==> src/rtl/ahb_log_acc_if.sv <==
// AHB-lite slave-side bus bundle for the log-accumulator block.
interface ahb_log_acc_if;
  logic        hsel;
  logic        hready_i;
  logic        hwrite;
  logic [1:0]  htrans;
  logic [31:0] haddr;
  logic [31:0] hwdata;
  logic [31:0] hrdata;
  logic        hready_o;
  logic        hresp;

  modport slave (
    input  hsel, hready_i, hwrite, htrans, haddr, hwdata,
    output hrdata, hready_o, hresp
  );

  modport master (
    output hsel, hready_i, hwrite, htrans, haddr, hwdata,
    input  hrdata, hready_o, hresp
  );
endinterface

==> src/rtl/ahb_log_acc.sv <==
// AHB-lite slave converting float32 samples to fixed-point log2 and
// accumulating them per channel with signed saturation.
module ahb_log_acc #(
  parameter int NCH   = 4,
  parameter int FRAC  = 16,
  parameter int ACC_W = 32
) (
  input  logic         hclk,
  input  logic         rst_n,
  ahb_log_acc_if.slave bus
);
  localparam int CH_W  = (NCH > 1) ? $clog2(NCH) : 1;
  localparam int SUM_W = ((ACC_W > 32) ? ACC_W : 32) + 2;
  localparam logic signed [SUM_W-1:0] ACC_MAX = {{(SUM_W-ACC_W+1){1'b0}}, {(ACC_W-1){1'b1}}};
  localparam logic signed [SUM_W-1:0] ACC_MIN = {{(SUM_W-ACC_W+1){1'b1}}, {(ACC_W-1){1'b0}}};

  function automatic logic signed [31:0] log2_fix(input logic [31:0] f);
    logic signed [31:0] e_s;
    logic [22:0]        m_s;
    e_s = $signed({24'd0, f[30:23]}) - 32'sd127;
    m_s = f[22:0] >> (23 - FRAC);
    return (e_s <<< FRAC) + $signed({9'd0, m_s});
  endfunction

  function automatic logic is_bad(input logic [31:0] f);
    return f[31] | (f[30:23] == 8'h00) | (f[30:23] == 8'hFF);
  endfunction

  function automatic logic signed [ACC_W-1:0] sat_add(input logic signed [ACC_W-1:0] a,
                                                      input logic signed [31:0]      b);
    logic signed [SUM_W-1:0] s;
    s = SUM_W'(a) + SUM_W'(b);
    if (s > ACC_MAX) s = ACC_MAX;
    else if (s < ACC_MIN) s = ACC_MIN;
    return s[ACC_W-1:0];
  endfunction

  logic                    dp_valid_q, dp_write_q;
  logic [7:0]              dp_idx_q;
  logic                    hready_o_q;
  logic [31:0]             hrdata_q;
  logic                    s1_valid_q, s1_valid_d;
  logic                    s1_bad_q, s1_bad_d;
  logic [CH_W-1:0]         s1_ch_q, s1_ch_d;
  logic signed [31:0]      s1_log_q, s1_log_d;
  logic signed [ACC_W-1:0] acc_q [NCH];
  logic signed [ACC_W-1:0] acc_d [NCH];
  logic [15:0]             cnt_q [NCH];
  logic [15:0]             cnt_d [NCH];
  logic [NCH-1:0]          err_q, err_d;

  logic        addr_ok_s, wr_s, clr_s, data_wr_s;
  logic        rd_start_s, slow_s, wait_s, in_wait_s, rd_load_s, rd_ch_ok_s;
  logic [7:0]  rd_idx_s;
  logic [CH_W-1:0] rd_ch_s;
  logic [31:0] rd_val_s, status_s;
  logic signed [SUM_W-1:0] acc_ext_s;
  logic        unused_s;

  assign unused_s  = ^{bus.haddr[31:10], bus.haddr[1:0], bus.htrans[0]};
  assign addr_ok_s = bus.hsel & bus.hready_i & bus.htrans[1];
  assign wr_s      = dp_valid_q & dp_write_q & hready_o_q;
  assign clr_s     = wr_s & (dp_idx_q == 8'h00) & bus.hwdata[0];
  assign data_wr_s = wr_s & (dp_idx_q[7:6] == 2'b01) & ({2'b00, dp_idx_q[5:0]} < 8'(NCH));

  // Stage 1 loads the decoded sample; clear and a DATA write never share a data phase.
  always_comb begin
    s1_valid_d = data_wr_s;
    s1_bad_d   = is_bad(bus.hwdata);
    s1_log_d   = log2_fix(bus.hwdata);
    s1_ch_d    = dp_idx_q[CH_W-1:0];
  end

  // Stage 2: saturating accumulate or sticky error; clear overrides both.
  always_comb begin
    acc_d = acc_q;
    cnt_d = cnt_q;
    err_d = err_q;
    if (clr_s) begin
      for (int i = 0; i < NCH; i++) begin
        acc_d[i] = '0;
        cnt_d[i] = 16'd0;
      end
      err_d = '0;
    end else if (s1_valid_q) begin
      if (s1_bad_q) begin
        err_d[s1_ch_q] = 1'b1;
      end else begin
        acc_d[s1_ch_q] = sat_add(acc_q[s1_ch_q], s1_log_q);
        cnt_d[s1_ch_q] = (cnt_q[s1_ch_q] == 16'hFFFF) ? 16'hFFFF : cnt_q[s1_ch_q] + 16'd1;
      end
    end else begin
      err_d = err_q;
    end
  end

  // Read scheduling: a result-register read that lands behind a live stage 1 waits one cycle.
  always_comb begin
    rd_start_s = addr_ok_s & ~bus.hwrite;
    slow_s     = (bus.haddr[9:2] == 8'h01) | bus.haddr[9];
    wait_s     = rd_start_s & slow_s & s1_valid_d;
    in_wait_s  = ~hready_o_q & dp_valid_q & ~dp_write_q;
    rd_load_s  = in_wait_s | (rd_start_s & ~wait_s);
    rd_idx_s   = in_wait_s ? dp_idx_q : bus.haddr[9:2];
  end

  // Read mux looks at next-state values so the registered data is post-update.
  always_comb begin
    rd_ch_s    = rd_idx_s[CH_W-1:0];
    rd_ch_ok_s = ({2'b00, rd_idx_s[5:0]} < 8'(NCH));
    status_s   = 32'd0;
    status_s[16 +: NCH] = err_d;
    status_s[0] = s1_valid_d;
    acc_ext_s  = SUM_W'(acc_d[rd_ch_s]);
    case (rd_idx_s[7:6])
      2'b00:   rd_val_s = (rd_idx_s[5:0] == 6'd1) ? status_s : 32'd0;
      2'b10:   rd_val_s = rd_ch_ok_s ? acc_ext_s[31:0] : 32'd0;
      2'b11:   rd_val_s = rd_ch_ok_s ? {16'd0, cnt_d[rd_ch_s]} : 32'd0;
      default: rd_val_s = 32'd0;
    endcase
  end

  // Bus-side registers: data-phase capture, wait state and read data.
  always_ff @(posedge hclk or negedge rst_n) begin
    if (!rst_n) begin
      dp_valid_q <= 1'b0;
      dp_write_q <= 1'b0;
      dp_idx_q   <= 8'd0;
      hready_o_q <= 1'b1;
      hrdata_q   <= 32'd0;
    end else begin
      if (bus.hready_i) begin
        dp_valid_q <= addr_ok_s;
        dp_write_q <= bus.hwrite;
        dp_idx_q   <= bus.haddr[9:2];
      end
      hready_o_q <= ~wait_s;
      hrdata_q   <= rd_load_s ? rd_val_s : 32'd0;
    end
  end

  // Pipeline and per-channel result state.
  always_ff @(posedge hclk or negedge rst_n) begin
    if (!rst_n) begin
      s1_valid_q <= 1'b0;
      s1_bad_q   <= 1'b0;
      s1_ch_q    <= '0;
      s1_log_q   <= 32'sd0;
      err_q      <= '0;
      for (int i = 0; i < NCH; i++) begin
        acc_q[i] <= '0;
        cnt_q[i] <= 16'd0;
      end
    end else begin
      s1_valid_q <= s1_valid_d;
      s1_bad_q   <= s1_bad_d;
      s1_ch_q    <= s1_ch_d;
      s1_log_q   <= s1_log_d;
      err_q      <= err_d;
      acc_q      <= acc_d;
      cnt_q      <= cnt_d;
    end
  end

  assign bus.hready_o = hready_o_q;
  assign bus.hrdata   = hrdata_q;
  assign bus.hresp    = 1'b0;
endmodule

==> src/flat_wrapper.sv <==
// flat-port wrapper written by rule: the top's interface ports become plain ports
module ahb_log_acc_flat 
#(
  parameter int NCH   = 4,
  parameter int FRAC  = 16,
  parameter int ACC_W = 32
)
  (hclk, rst_n, bus_hsel, bus_hready_i, bus_hwrite, bus_htrans, bus_haddr, bus_hwdata, bus_hrdata, bus_hready_o, bus_hresp);
  ahb_log_acc_if bus_i ();
  input  logic hclk;
  input  logic rst_n;
  input wire logic [$bits(bus_i.hsel)-1:0] bus_hsel;
  input wire logic [$bits(bus_i.hready_i)-1:0] bus_hready_i;
  input wire logic [$bits(bus_i.hwrite)-1:0] bus_hwrite;
  input wire logic [$bits(bus_i.htrans)-1:0] bus_htrans;
  input wire logic [$bits(bus_i.haddr)-1:0] bus_haddr;
  input wire logic [$bits(bus_i.hwdata)-1:0] bus_hwdata;
  output wire logic [$bits(bus_i.hrdata)-1:0] bus_hrdata;
  output wire logic [$bits(bus_i.hready_o)-1:0] bus_hready_o;
  output wire logic [$bits(bus_i.hresp)-1:0] bus_hresp;
  assign bus_i.hsel = bus_hsel;
  assign bus_i.hready_i = bus_hready_i;
  assign bus_i.hwrite = bus_hwrite;
  assign bus_i.htrans = bus_htrans;
  assign bus_i.haddr = bus_haddr;
  assign bus_i.hwdata = bus_hwdata;
  assign bus_hrdata = bus_i.hrdata;
  assign bus_hready_o = bus_i.hready_o;
  assign bus_hresp = bus_i.hresp;
  ahb_log_acc #(.NCH(NCH), .FRAC(FRAC), .ACC_W(ACC_W)) u_core (.hclk(hclk), .rst_n(rst_n), .bus(bus_i));
endmodule
==> config.mk <==
export PLATFORM = ihp-sg13g2
export DESIGN_NAME = ahb_log_acc_flat
export DESIGN_NICKNAME = d
export VERILOG_FILES = /design/src/rtl/ahb_log_acc_if.sv /design/src/rtl/ahb_log_acc.sv /design/src/flat_wrapper.sv
export SDC_FILE = /design/constraint.sdc
export NUM_CORES = 1
export LEC_CHECK = 0
export ABC_AREA = 1
export BUFFER_PORTS_ARGS = -buffer_cell sg13g2_buf_1
export CORE_MARGIN = 30
export CORE_UTILIZATION = 45
export DETAILED_ROUTE_END_ITERATION = 7
export GPL_TIMING_DRIVEN = 1
export PLACE_DENSITY_LB_ADDON = 0.1
export SKIP_LAST_GASP = 1
export SYNTH_ARGS = -nofsm -noshare
export SYNTH_HDL_FRONTEND = slang
export SYNTH_SLANG_ARGS = --single-unit
==> constraint.sdc <==
create_clock -name hclk -period 7.36 [get_ports hclk]
set_input_delay 1.104 -clock hclk [delete_from_list [all_inputs] [get_ports hclk]]
set_output_delay 1.104 -clock hclk [all_outputs]
set_load 0.05 [all_outputs]
==> results of run 1 <==
[placed cells by master (no fill, tap or decap), drive strengths merged]
master	instances
dfrbpq	268
nor2	308
nand3	123
nor4	22
nand3b	5
nand2b	51
buf	344
or2	1
a221oi	53
and3	2
nor2b	20
nor3	67
xnor2	30
nand2	352
xor2	15
inv	185
o21ai	112
and2	43
tielo	1
nand4	4
a21o	16
or3	1
a21oi	113
a22oi	88
[through the flow]
| stage | instance area [sq um] | cells | hold WS, ns | worst slack (ns) | util (%) |
|---|---|---|---|---|---|
| floorplan | 28600 | 2036 | 0.193 | 4.28 | - |
| global placement | 29200 | 2174 | 0.235 | 2.18 | 46.5 |
| detailed placement | 29200 | 2174 | 0.234 | 2.16 | 46.5 |
| CTS | 31300 | 2224 | 0.245 | 2.14 | 49.8 |
| global route | 31300 | 2224 | 0.252 | 1.66 | 49.8 |
| finish | 31300 | 2224 | 0.228 | 2.21 | 49.8 |
[cell type report]
class	count	area [sq um]
Clock buffer	49	2030
Clock inverter	1	10.9
Fill cell	3783	31600
Inverter	184	1030
Multi-Input combinational cell	1426	12900
Sequential cell	268	13100
Tie cell	1	7.26
Timing Repair Buffer	295	2140
[state kept, by name (all words and copies together) (netlist names)]
register / cells
u_core.s1_bad_q: 1
u_core.bus.hrdata: 32
u_core.s1_ch_q: 2
u_core.bus.hready_o: 1
u_core.s1_valid_q: 1
u_core.cnt_q: 64
u_core.dp_valid_q: 1
u_core.acc_q: 128
u_core.s1_log_q: 25
u_core.err_q: 4
u_core.dp_idx_q: 8
u_core.dp_write_q: 1
[worst max-delay path, delay by kind of cell, from the launching register on]
| kind | cells | cell delay (ns) |
|---|---|---|
| DFF | 1 | 0.37 |
| AOI/OAI and AO/OA | 1 | 0.13 |
| and+or+nand+nor | 31 | 2.80 |
| buffers and inverters | 7 | 1.68 |
[routing by layer]
metal	share of wire [%]	global-route usage, %	vias up
Metal3	47	16.0	396
Metal1	-	-	7295
Metal2	49	21.5	6836
Metal5	0.051	0	-
Metal4	4.0	0.292	6
[power by group through the flow]
stage	logic [mW]	registers [mW]	clock network [mW]
after floorplan	0.245	2.03	0
after global placement	0.336	2.04	0
after detailed placement	0.338	2.04	0
after CTS	0.340	2.02	1.35
after global routing	0.379	2.03	1.40
final	0.340	2.02	1.34
[kinds of logic (layout without fill, tap and decap cells)]
logic type,after synthesis,after routing,share of synthesized area [%]
simple gates,999,999,28.9
other cells,1,1,0.0253
flops,268,268,45.8
buf+inv,341,529,8.97
xor+xnor,45,45,2.28
compound gates,382,382,14.0
[final timing paths]
path / slack (ns) / startpoint / depth (start not counted) / to
min in group asynchronous: 1.12 / rst_n / 1 / u_core.dp_idx_q[7]$_DFFE_PN0P_
max in group asynchronous: 5.06 / rst_n / 6 / u_core.s1_log_q[21]$_DFF_PN0_
max reg2reg: 2.21 / u_core.s1_ch_q[1]$_DFF_PN0_ / 39 / u_core.bus.hrdata[2]$_DFF_PN0_
min reg2reg: 0.23 / u_core.dp_idx_q[0]$_DFFE_PN0P_ / 0 / u_core.s1_ch_q[0]$_DFF_PN0_
min: 0.23 / u_core.dp_idx_q[0]$_DFFE_PN0P_ / 0 / u_core.s1_ch_q[0]$_DFF_PN0_
max: 2.21 / u_core.s1_ch_q[1]$_DFF_PN0_ / 39 / u_core.bus.hrdata[2]$_DFF_PN0_
==> impl_metrics.toml, run 1 <==
[drt]
drc = 0
wl_per_cell_um = 31.8
num_vias = 14500
wirelength_mm = 70.8
dr_wl_metal3_mm = 33.5
first_iter_violations = 766
final_antenna_net_count = 0
drt-pass1-iter-count = 4
routedLengthmetal2_mm = 34.4
via_per_inst = 6.53
route.metal4.wl_mm = 2.81

[timing]
min_period_ns = 5.15
relSlewSlack_pct = 77.6
rsz0062_at_grt = "no"
hold_viol_final = 0
max_clock_freq_ghz = 0.194
worst_pin_slew_ns = 0.562
timing.final.crit_share_pct = 70.0
setup_viol = 0
drv_fanout = 0
fin_skew_ns = 0.0142
finalSetupTns_ns = 0
slew_violations = 0

[pwr]
comb_power_share_pct = 9.2
p_per_area_nw_per_um2 = 119
swShare_pct = 19.3
pwr-share-clk_pct = 36.2
p_switching_uw = 716
totalPowerFinal_mw = 3.71
seqPwrFrac_pct = 54.6
irDropWorstVdd_uv = 2160
p_leak_nw = 2110
p_int_mw = 2.99

[die]
die_y_um = 312
ios = 105
tapCellCount = 0
die_w_um = 312
core_sq_um = 62900
start_util_pct = 45.6
rows = 66
dieArea_sq_um = 97500

[logic_synthesis]
ys_ff_latch = 268
syn_area_per_cell_sq_um = 14.1
ys_types = 37
syn_inst = 2036
yosys_most_used_dff = "dfrbpq_1"
syn_area_sq_um = 28600
yosysWarningCount = 1
ys_top_cells_by_area = "dfrbpq_1 46%, nor2_1 7.6%, nand2_1 7.1%"
yosysTopAreaCellShare_pct = 45.8
yosysSeqAreaShare_pct = 45.8
synth_area_leader_cell = "dfrbpq_1"
synthesis.nets = 2107
yosys-top-cells-count = "299 x nor2_1, 280 x nand2_1, 268 x dfrbpq_1"
synth_most_common_cell = "nor2_1"

[clocking]
cts_resized = 0
cts_setup_buffers = 0
root_buffer = "buf_8"
htree_num_levels = 3
cts_hold_buf = 0
clk_pin_slew_worst_paths_ns = 0.03
tritoncts.num_buffers = 43
cts_buffer_depth = 3
clock_latency_ns = 0.31
clock-sinks = 268
cts_tree = "done"

[critical_path]
worst_setup_path_end_kind = "flop"
crit_path_top_delay_cell = "dfrbpq_1"
worstPathArrival_ns = 5.33
worstSetupPathType = "flop to flop"
cp_max_fo = 8
crit_top_cell = "nand2_2"
required_ns = 7.53
crit_path_start_kind = "flop"
max_stage_delay_ns = 0.37

[placed_design]
dp_hpwl_mm = 54.0
portBuffers = 72
place.gp.congestion = 0.502

[final_layout]
num_antenna_cells = 0
drive_above_1_share_pct = 6.61
nNetsFinal = 2290
areaGrowthSynthToFinish_pct = 9.22

[worst_hold_path]
hp-class = "flop to flop"

[global_routing]
grt_pass1_wl_mm = 106
grt_pass1_vias = 14700
grt_max_degree = 9
track_usage_pct = 9.31
antenna_found_initial = 1
overflow = 0

[run_status]
status = "finished, final reports clean"

[flow_run]
drv_cap = 0
(Power assumes the default switching activity.)
==> run 2, diff against run 1 <==
==> constraint.sdc (replaced) <==
create_clock -name hclk -period 4.62 [get_ports hclk]
set_input_delay 0.693 -clock hclk [delete_from_list [all_inputs] [get_ports hclk]]
set_output_delay 0.693 -clock hclk [all_outputs]
set_load 0.05 [all_outputs]
==> impl_metrics.toml, run 2 (same netlist as run 1, synthesis figures left out) <==
[clocking]
htree_num_levels = 3
cts_buffer_depth = 3
root_buffer = "buf_8"
clock_latency_ns = 0.31
cts_hold_buf = 0
clk_pin_slew_worst_paths_ns = 0.03
cts_tree = "done"
tritoncts.num_buffers = 43
clock-sinks = 268

[final_layout]
final_common_cell = "nor2_1"
drive_above_1_share_pct = 7.23
nNetsFinal = 2306
finalInstanceArea_sq_um = 31500
mostFrequentLayoutCells = "299 x nor2_1, 298 x buf_1, 280 x nand2_1"
num_antenna_cells = 0
largest-register = "u_core.acc_q"
utilization_pct = 50.1
areaGrowthSynthToFinish_pct = 9.91
largest_reg_flops = 128
n_fill_cell = 3710
stdcell_count = 2240

[timing]
max_clock_freq_ghz = 0.240
hold_viol_final = 0
worst_pin_slew_ns = 0.773
finalSetupTns_ns = 0
drv_fanout = 0
rsz0062_at_grt = "no"
relSlewSlack_pct = 69.2
timing.final.crit_share_pct = 90.2
slew_violations = 0
min_period_ns = 4.17
worst_slack_ns = 0.454
setup_viol = 0
holdWs_ns = 0.227
fin_skew_ns = 0.00622

[worst_hold_path]
hp-class = "flop to flop"
hold_path_depth = 0

[critical_path]
worst_setup_path_end_kind = "flop"
worstSetupPathType = "flop to flop"
crit_path_start_kind = "flop"
crit_end = "u_core.bus.hrdata[25]$_DFF_PN0_"
crit_top_cell = "nand2_2"
r2r_cells = 35
crit_path_top_delay_cell = "dfrbpq_2"
r2r_end = "u_core.bus.hrdata[25]$_DFF_PN0_"
crit_start = "u_core.s1_ch_q[0]$_DFF_PN0_"
reg2reg_slack_ns = 0.45
cp_max_fo = 8
required_ns = 4.77
worstPathArrival_ns = 4.32
reg2reg_from = "u_core.s1_ch_q[0]$_DFF_PN0_"
max_stage_delay_ns = 0.27

[die]
dieArea_sq_um = 97500
start_util_pct = 45.6
core_sq_um = 62900
die_y_um = 312
rows = 66
tapCellCount = 0
die_w_um = 312
ios = 105

[global_routing]
track_usage_pct = 9.28
overflow = 0
grt_pass1_vias = 14500
antenna_found_initial = 1
grt_pass1_wl_mm = 105
grt_max_degree = 9

[placed_design]
place_inst = 2188
place_area_sq_um = 29400
pre_cts_ws_ns = 0.330
dp_hpwl_mm = 54.2
portBuffers = 72
place.gp.congestion = 0.503

[flow_run]
drv_cap = 0

[drt]
drc = 0
final_antenna_net_count = 0
via_per_inst = 6.48
wirelength_mm = 70.7
wl_per_cell_um = 31.5
first_iter_violations = 919
drt-pass1-iter-count = 5
num_vias = 14500

[pwr]
p_per_area_nw_per_um2 = 188
p_leak_nw = 2110
totalPowerFinal_mw = 5.92
irDropWorstVdd_uv = 7360

[run_status]
status = "finished, final reports clean"
-- run 2: changes by cell type in the layout (fill, tap and decap cells not counted) --
| cell | before | now |
|---|---|---|
| dfrbpq_1 | 268 | 266 |
| buf_8 | 9 | 12 |
| buf_1 | 295 | 298 |
| dfrbpq_2 | 0 | 2 |
| buf_4 | 0 | 2 |
| buf_2 | 0 | 8 |
-- run 2: worst max-delay path: cells and delay by family, from the launching register on --
family / cells / cell delay (ns)
AOI/OAI and AO/OA: 3 / 0.34
buffers and inverters: 7 / 1.24
DFF: 1 / 0.27
and+or+nand+nor: 25 / 2.11
-- run 2: cell type report --
cell class                 count  area [sq um]  area share (%)
tie                            1          7.26          0.0231
sequential                   268         13100            41.7
clock inverter                 1          10.9          0.0346
clock buffer                  49          2030            6.44
multi-input combinational   1426         12900            41.1
inverter                     184          1030            3.27
timing repair buffer         311          2340            7.42
-- run 2: worst min path at each step --
stage / startpoint / endpoint
3_3_place_gp: u_core.dp_idx_q[0]$_DFFE_PN0P_ / u_core.s1_ch_q[0]$_DFF_PN0_
2_1_floorplan: u_core.dp_idx_q[0]$_DFFE_PN0P_ / u_core.s1_ch_q[0]$_DFF_PN0_
3_5_place_dp: u_core.dp_idx_q[1]$_DFFE_PN0P_ / u_core.s1_ch_q[1]$_DFF_PN0_
4_1_cts: u_core.dp_idx_q[1]$_DFFE_PN0P_ / u_core.s1_ch_q[1]$_DFF_PN0_
5_1_grt: u_core.dp_idx_q[0]$_DFFE_PN0P_ / u_core.s1_ch_q[0]$_DFF_PN0_
6_report: u_core.dp_idx_q[0]$_DFFE_PN0P_ / u_core.s1_ch_q[0]$_DFF_PN0_
-- run 2: power by group --
part | internal (mW) | total, mW | switching, mW
clock network | 1.40 | 2.14 | 0.737
logic | 0.184 | 0.554 | 0.370
registers | 3.19 | 3.22 | 0.0363
total | 4.77 | 5.92 | 1.14
-- run 2: timing repair --
item,in CTS,in global routing
setup buffers,0,2
endpoints found under the setup margin,0,27
gates resized for setup,0,3
-- run 2: layer usage --
layer	share of wire (%)	vias to the layer above	routed length, um	GRT usage [%]
Metal5	0.11	-	80	0
Metal1	-	7326	-	-
Metal4	3.4	10	2370	0.0261
Metal2	49	6768	34500	21.4
Metal3	48	404	33700	16.1
==> run 3, diff against run 2 <==
--- a/config.mk
+++ b/config.mk
@@ -7,12 +7,13 @@
 export LEC_CHECK = 0
 export ABC_AREA = 1
 export BUFFER_PORTS_ARGS = -buffer_cell sg13g2_buf_1
-export CORE_MARGIN = 30
+export CORE_MARGIN = 22
 export CORE_UTILIZATION = 45
 export DETAILED_ROUTE_END_ITERATION = 7
 export GPL_TIMING_DRIVEN = 1
 export PLACE_DENSITY_LB_ADDON = 0.1
 export SKIP_LAST_GASP = 1
+export SLEW_MARGIN = 0
 export SYNTH_ARGS = -nofsm -noshare
 export SYNTH_HDL_FRONTEND = slang
 export SYNTH_SLANG_ARGS = --single-unit
==> impl_metrics.toml, run 3 (same netlist as run 1, synthesis figures left out) <==
[worst_hold_path]
hold_path_depth = 0
hp-start = "u_core.dp_idx_q[1]$_DFFE_PN0P_"
hp-class = "flop to flop"
hold_path_end = "u_core.s1_ch_q[1]$_DFF_PN0_"

[final_layout]
nNetsFinal = 2308
largest-register = "u_core.acc_q"
largest_reg_flops = 128
n_fill_cell = 3754
stdcell_count = 2242
areaGrowthSynthToFinish_pct = 9.86
final_common_cell = "buf_1"
utilization_pct = 50.0
seqCellArea_sq_um = 13100
drive_above_1_share_pct = 7.14
mostFrequentLayoutCells = "300 x buf_1, 299 x nor2_1, 280 x nand2_1"
num_antenna_cells = 0
multi_input_area_sq_um = 12900

[timing]
rsz0062_at_grt = "no"
slew_violations = 0
hold_viol_final = 0
relSlewSlack_pct = 76.4
worst_pin_slew_ns = 0.592
timing.final.crit_share_pct = 90.6
fin_skew_ns = 0.0101
drv_fanout = 0
finalSetupTns_ns = 0
max_clock_freq_ghz = 0.239
min_period_ns = 4.18
setup_viol = 0

[drt]
routedLengthmetal2_mm = 33.4
wirelength_mm = 68.7
route.metal4.wl_mm = 2.40
final_antenna_net_count = 0
dr_wl_metal3_mm = 32.8
drt-pass1-iter-count = 5
wl_per_cell_um = 30.6
drc = 0
via_per_inst = 6.42
num_vias = 14400
first_iter_violations = 777

[clocking]
htree_num_levels = 3
tritoncts.num_buffers = 43
cts_buffer_depth = 3
clk_pin_slew_worst_paths_ns = 0.03
cts_hold_buf = 0
clock-sinks = 268
cts_tree = "done"
clock_latency_ns = 0.31
root_buffer = "buf_8"

[critical_path]
max_stage_delay_ns = 0.36
worstPathArrival_ns = 4.33
r2r_cells = 34
crit_path_top_delay_cell = "dfrbpq_1"
reg2reg_slack_ns = 0.44
worst_setup_path_end_kind = "flop"
required_ns = 4.76
crit_start = "u_core.s1_ch_q[1]$_DFF_PN0_"
crit_path_start_kind = "flop"
worstSetupPathType = "flop to flop"
cp_max_fo = 8
r2r_end = "u_core.bus.hrdata[22]$_DFF_PN0_"
crit_top_cell = "nand2_2"
reg2reg_from = "u_core.s1_ch_q[1]$_DFF_PN0_"

[die]
die_y_um = 296
tapCellCount = 0
ios = 105
rows = 66
start_util_pct = 45.6
dieArea_sq_um = 87800
die_w_um = 296
core_sq_um = 62900

[placed_design]
dp_hpwl_mm = 53.4
place.gp.congestion = 0.508
place_inst = 2191
portBuffers = 72

[global_routing]
track_usage_pct = 10.1
grt_pass1_wl_mm = 104
overflow = 0
antenna_found_initial = 0
grt_max_degree = 9
grt_pass1_vias = 14500

[pwr]
p_int_mw = 4.77
p_leak_nw = 2100
comb_power_share_pct = 9.3
pwr-share-clk_pct = 36.0
p_switching_mw = 1.12
seqPwrFrac_pct = 54.7
swShare_pct = 19.0
p_per_area_nw_per_um2 = 187
irDropWorstVdd_uv = 4330

[run_status]
status = "finished, final reports clean"

[flow_run]
drv_cap = 0
==> run 3: cell types whose count changed in the layout (fill, tap and decap cells not counted), sizes merged <==
cell | previous run | this run
buf | 360 | 362
==> run 3: power groups by stage <==
stage	clock network [mW]	registers, mW	logic, mW
after floorplan	0	3.24	0.390
after global placement	0	3.25	0.539
after detailed placement	0	3.25	0.544
after CTS	2.13	3.22	0.546
after global routing	2.22	3.23	0.611
final	2.12	3.22	0.546
==> run 3: how the worst max path moves through the flow <==
stage,slack [ns],end,cells after the start
finish,0.44,u_core.bus.hrdata[22]$_DFF_PN0_,34
global placement,0.46,u_core.bus.hrdata[23]$_DFF_PN0_,35
detailed placement,0.44,u_core.bus.hrdata[23]$_DFF_PN0_,35
CTS,0.42,u_core.bus.hrdata[22]$_DFF_PN0_,36
floorplan,1.54,u_core.bus.hrdata[20]$_DFF_PN0_,46
global route,0.005,u_core.bus.hrdata[22]$_DFF_PN0_,44
==> run 3: layout make-up <==
class,instances,area share [%]
clock buffers,49,6.44
repair buffers,313,7.39
flip-flops and latches,268,41.7
clock inverters,1,0.0346
tie cells,1,0.0231
inverters,184,3.27
multi-input cells,1426,41.1
==> run 3: stage by stage <==
stage	power [mW]	area, sq um	hold slack (ns)	setup WS (ns)
after floorplan	3.63	28600	0.193	1.54
after global placement	3.79	29400	0.233	0.456
after detailed placement	3.79	29400	0.234	0.441
after CTS	5.90	31500	0.243	0.421
after global routing	6.06	31500	0.249	0.00528
final	5.89	31500	0.235	0.435
==> run 3: worst max-delay path: cells and delay by family (launching register included) <==
kind	cells	cell delay [ns]
and+or+nand+nor	26	2.19
DFF	1	0.36
buffers and inverters	6	1.22
AOI/OAI and AO/OA	2	0.25
==> run 3: layer usage <==
metal   vias to the layer above  global-route usage, %  share of wire (%)
Metal5                        -                      0              0.016
Metal4                        6                  0.122                3.5
Metal3                      370                   17.5                 48
Metal1                     7332                      -                  -
Metal2                     6687                   23.3                 49
==> run 3: repair_timing <==
item | 4_1_cts | 5_1_grt
gates resized for setup | 0 | 1
endpoints found under the setup margin | 0 | 3
setup buffers | 0 | 1
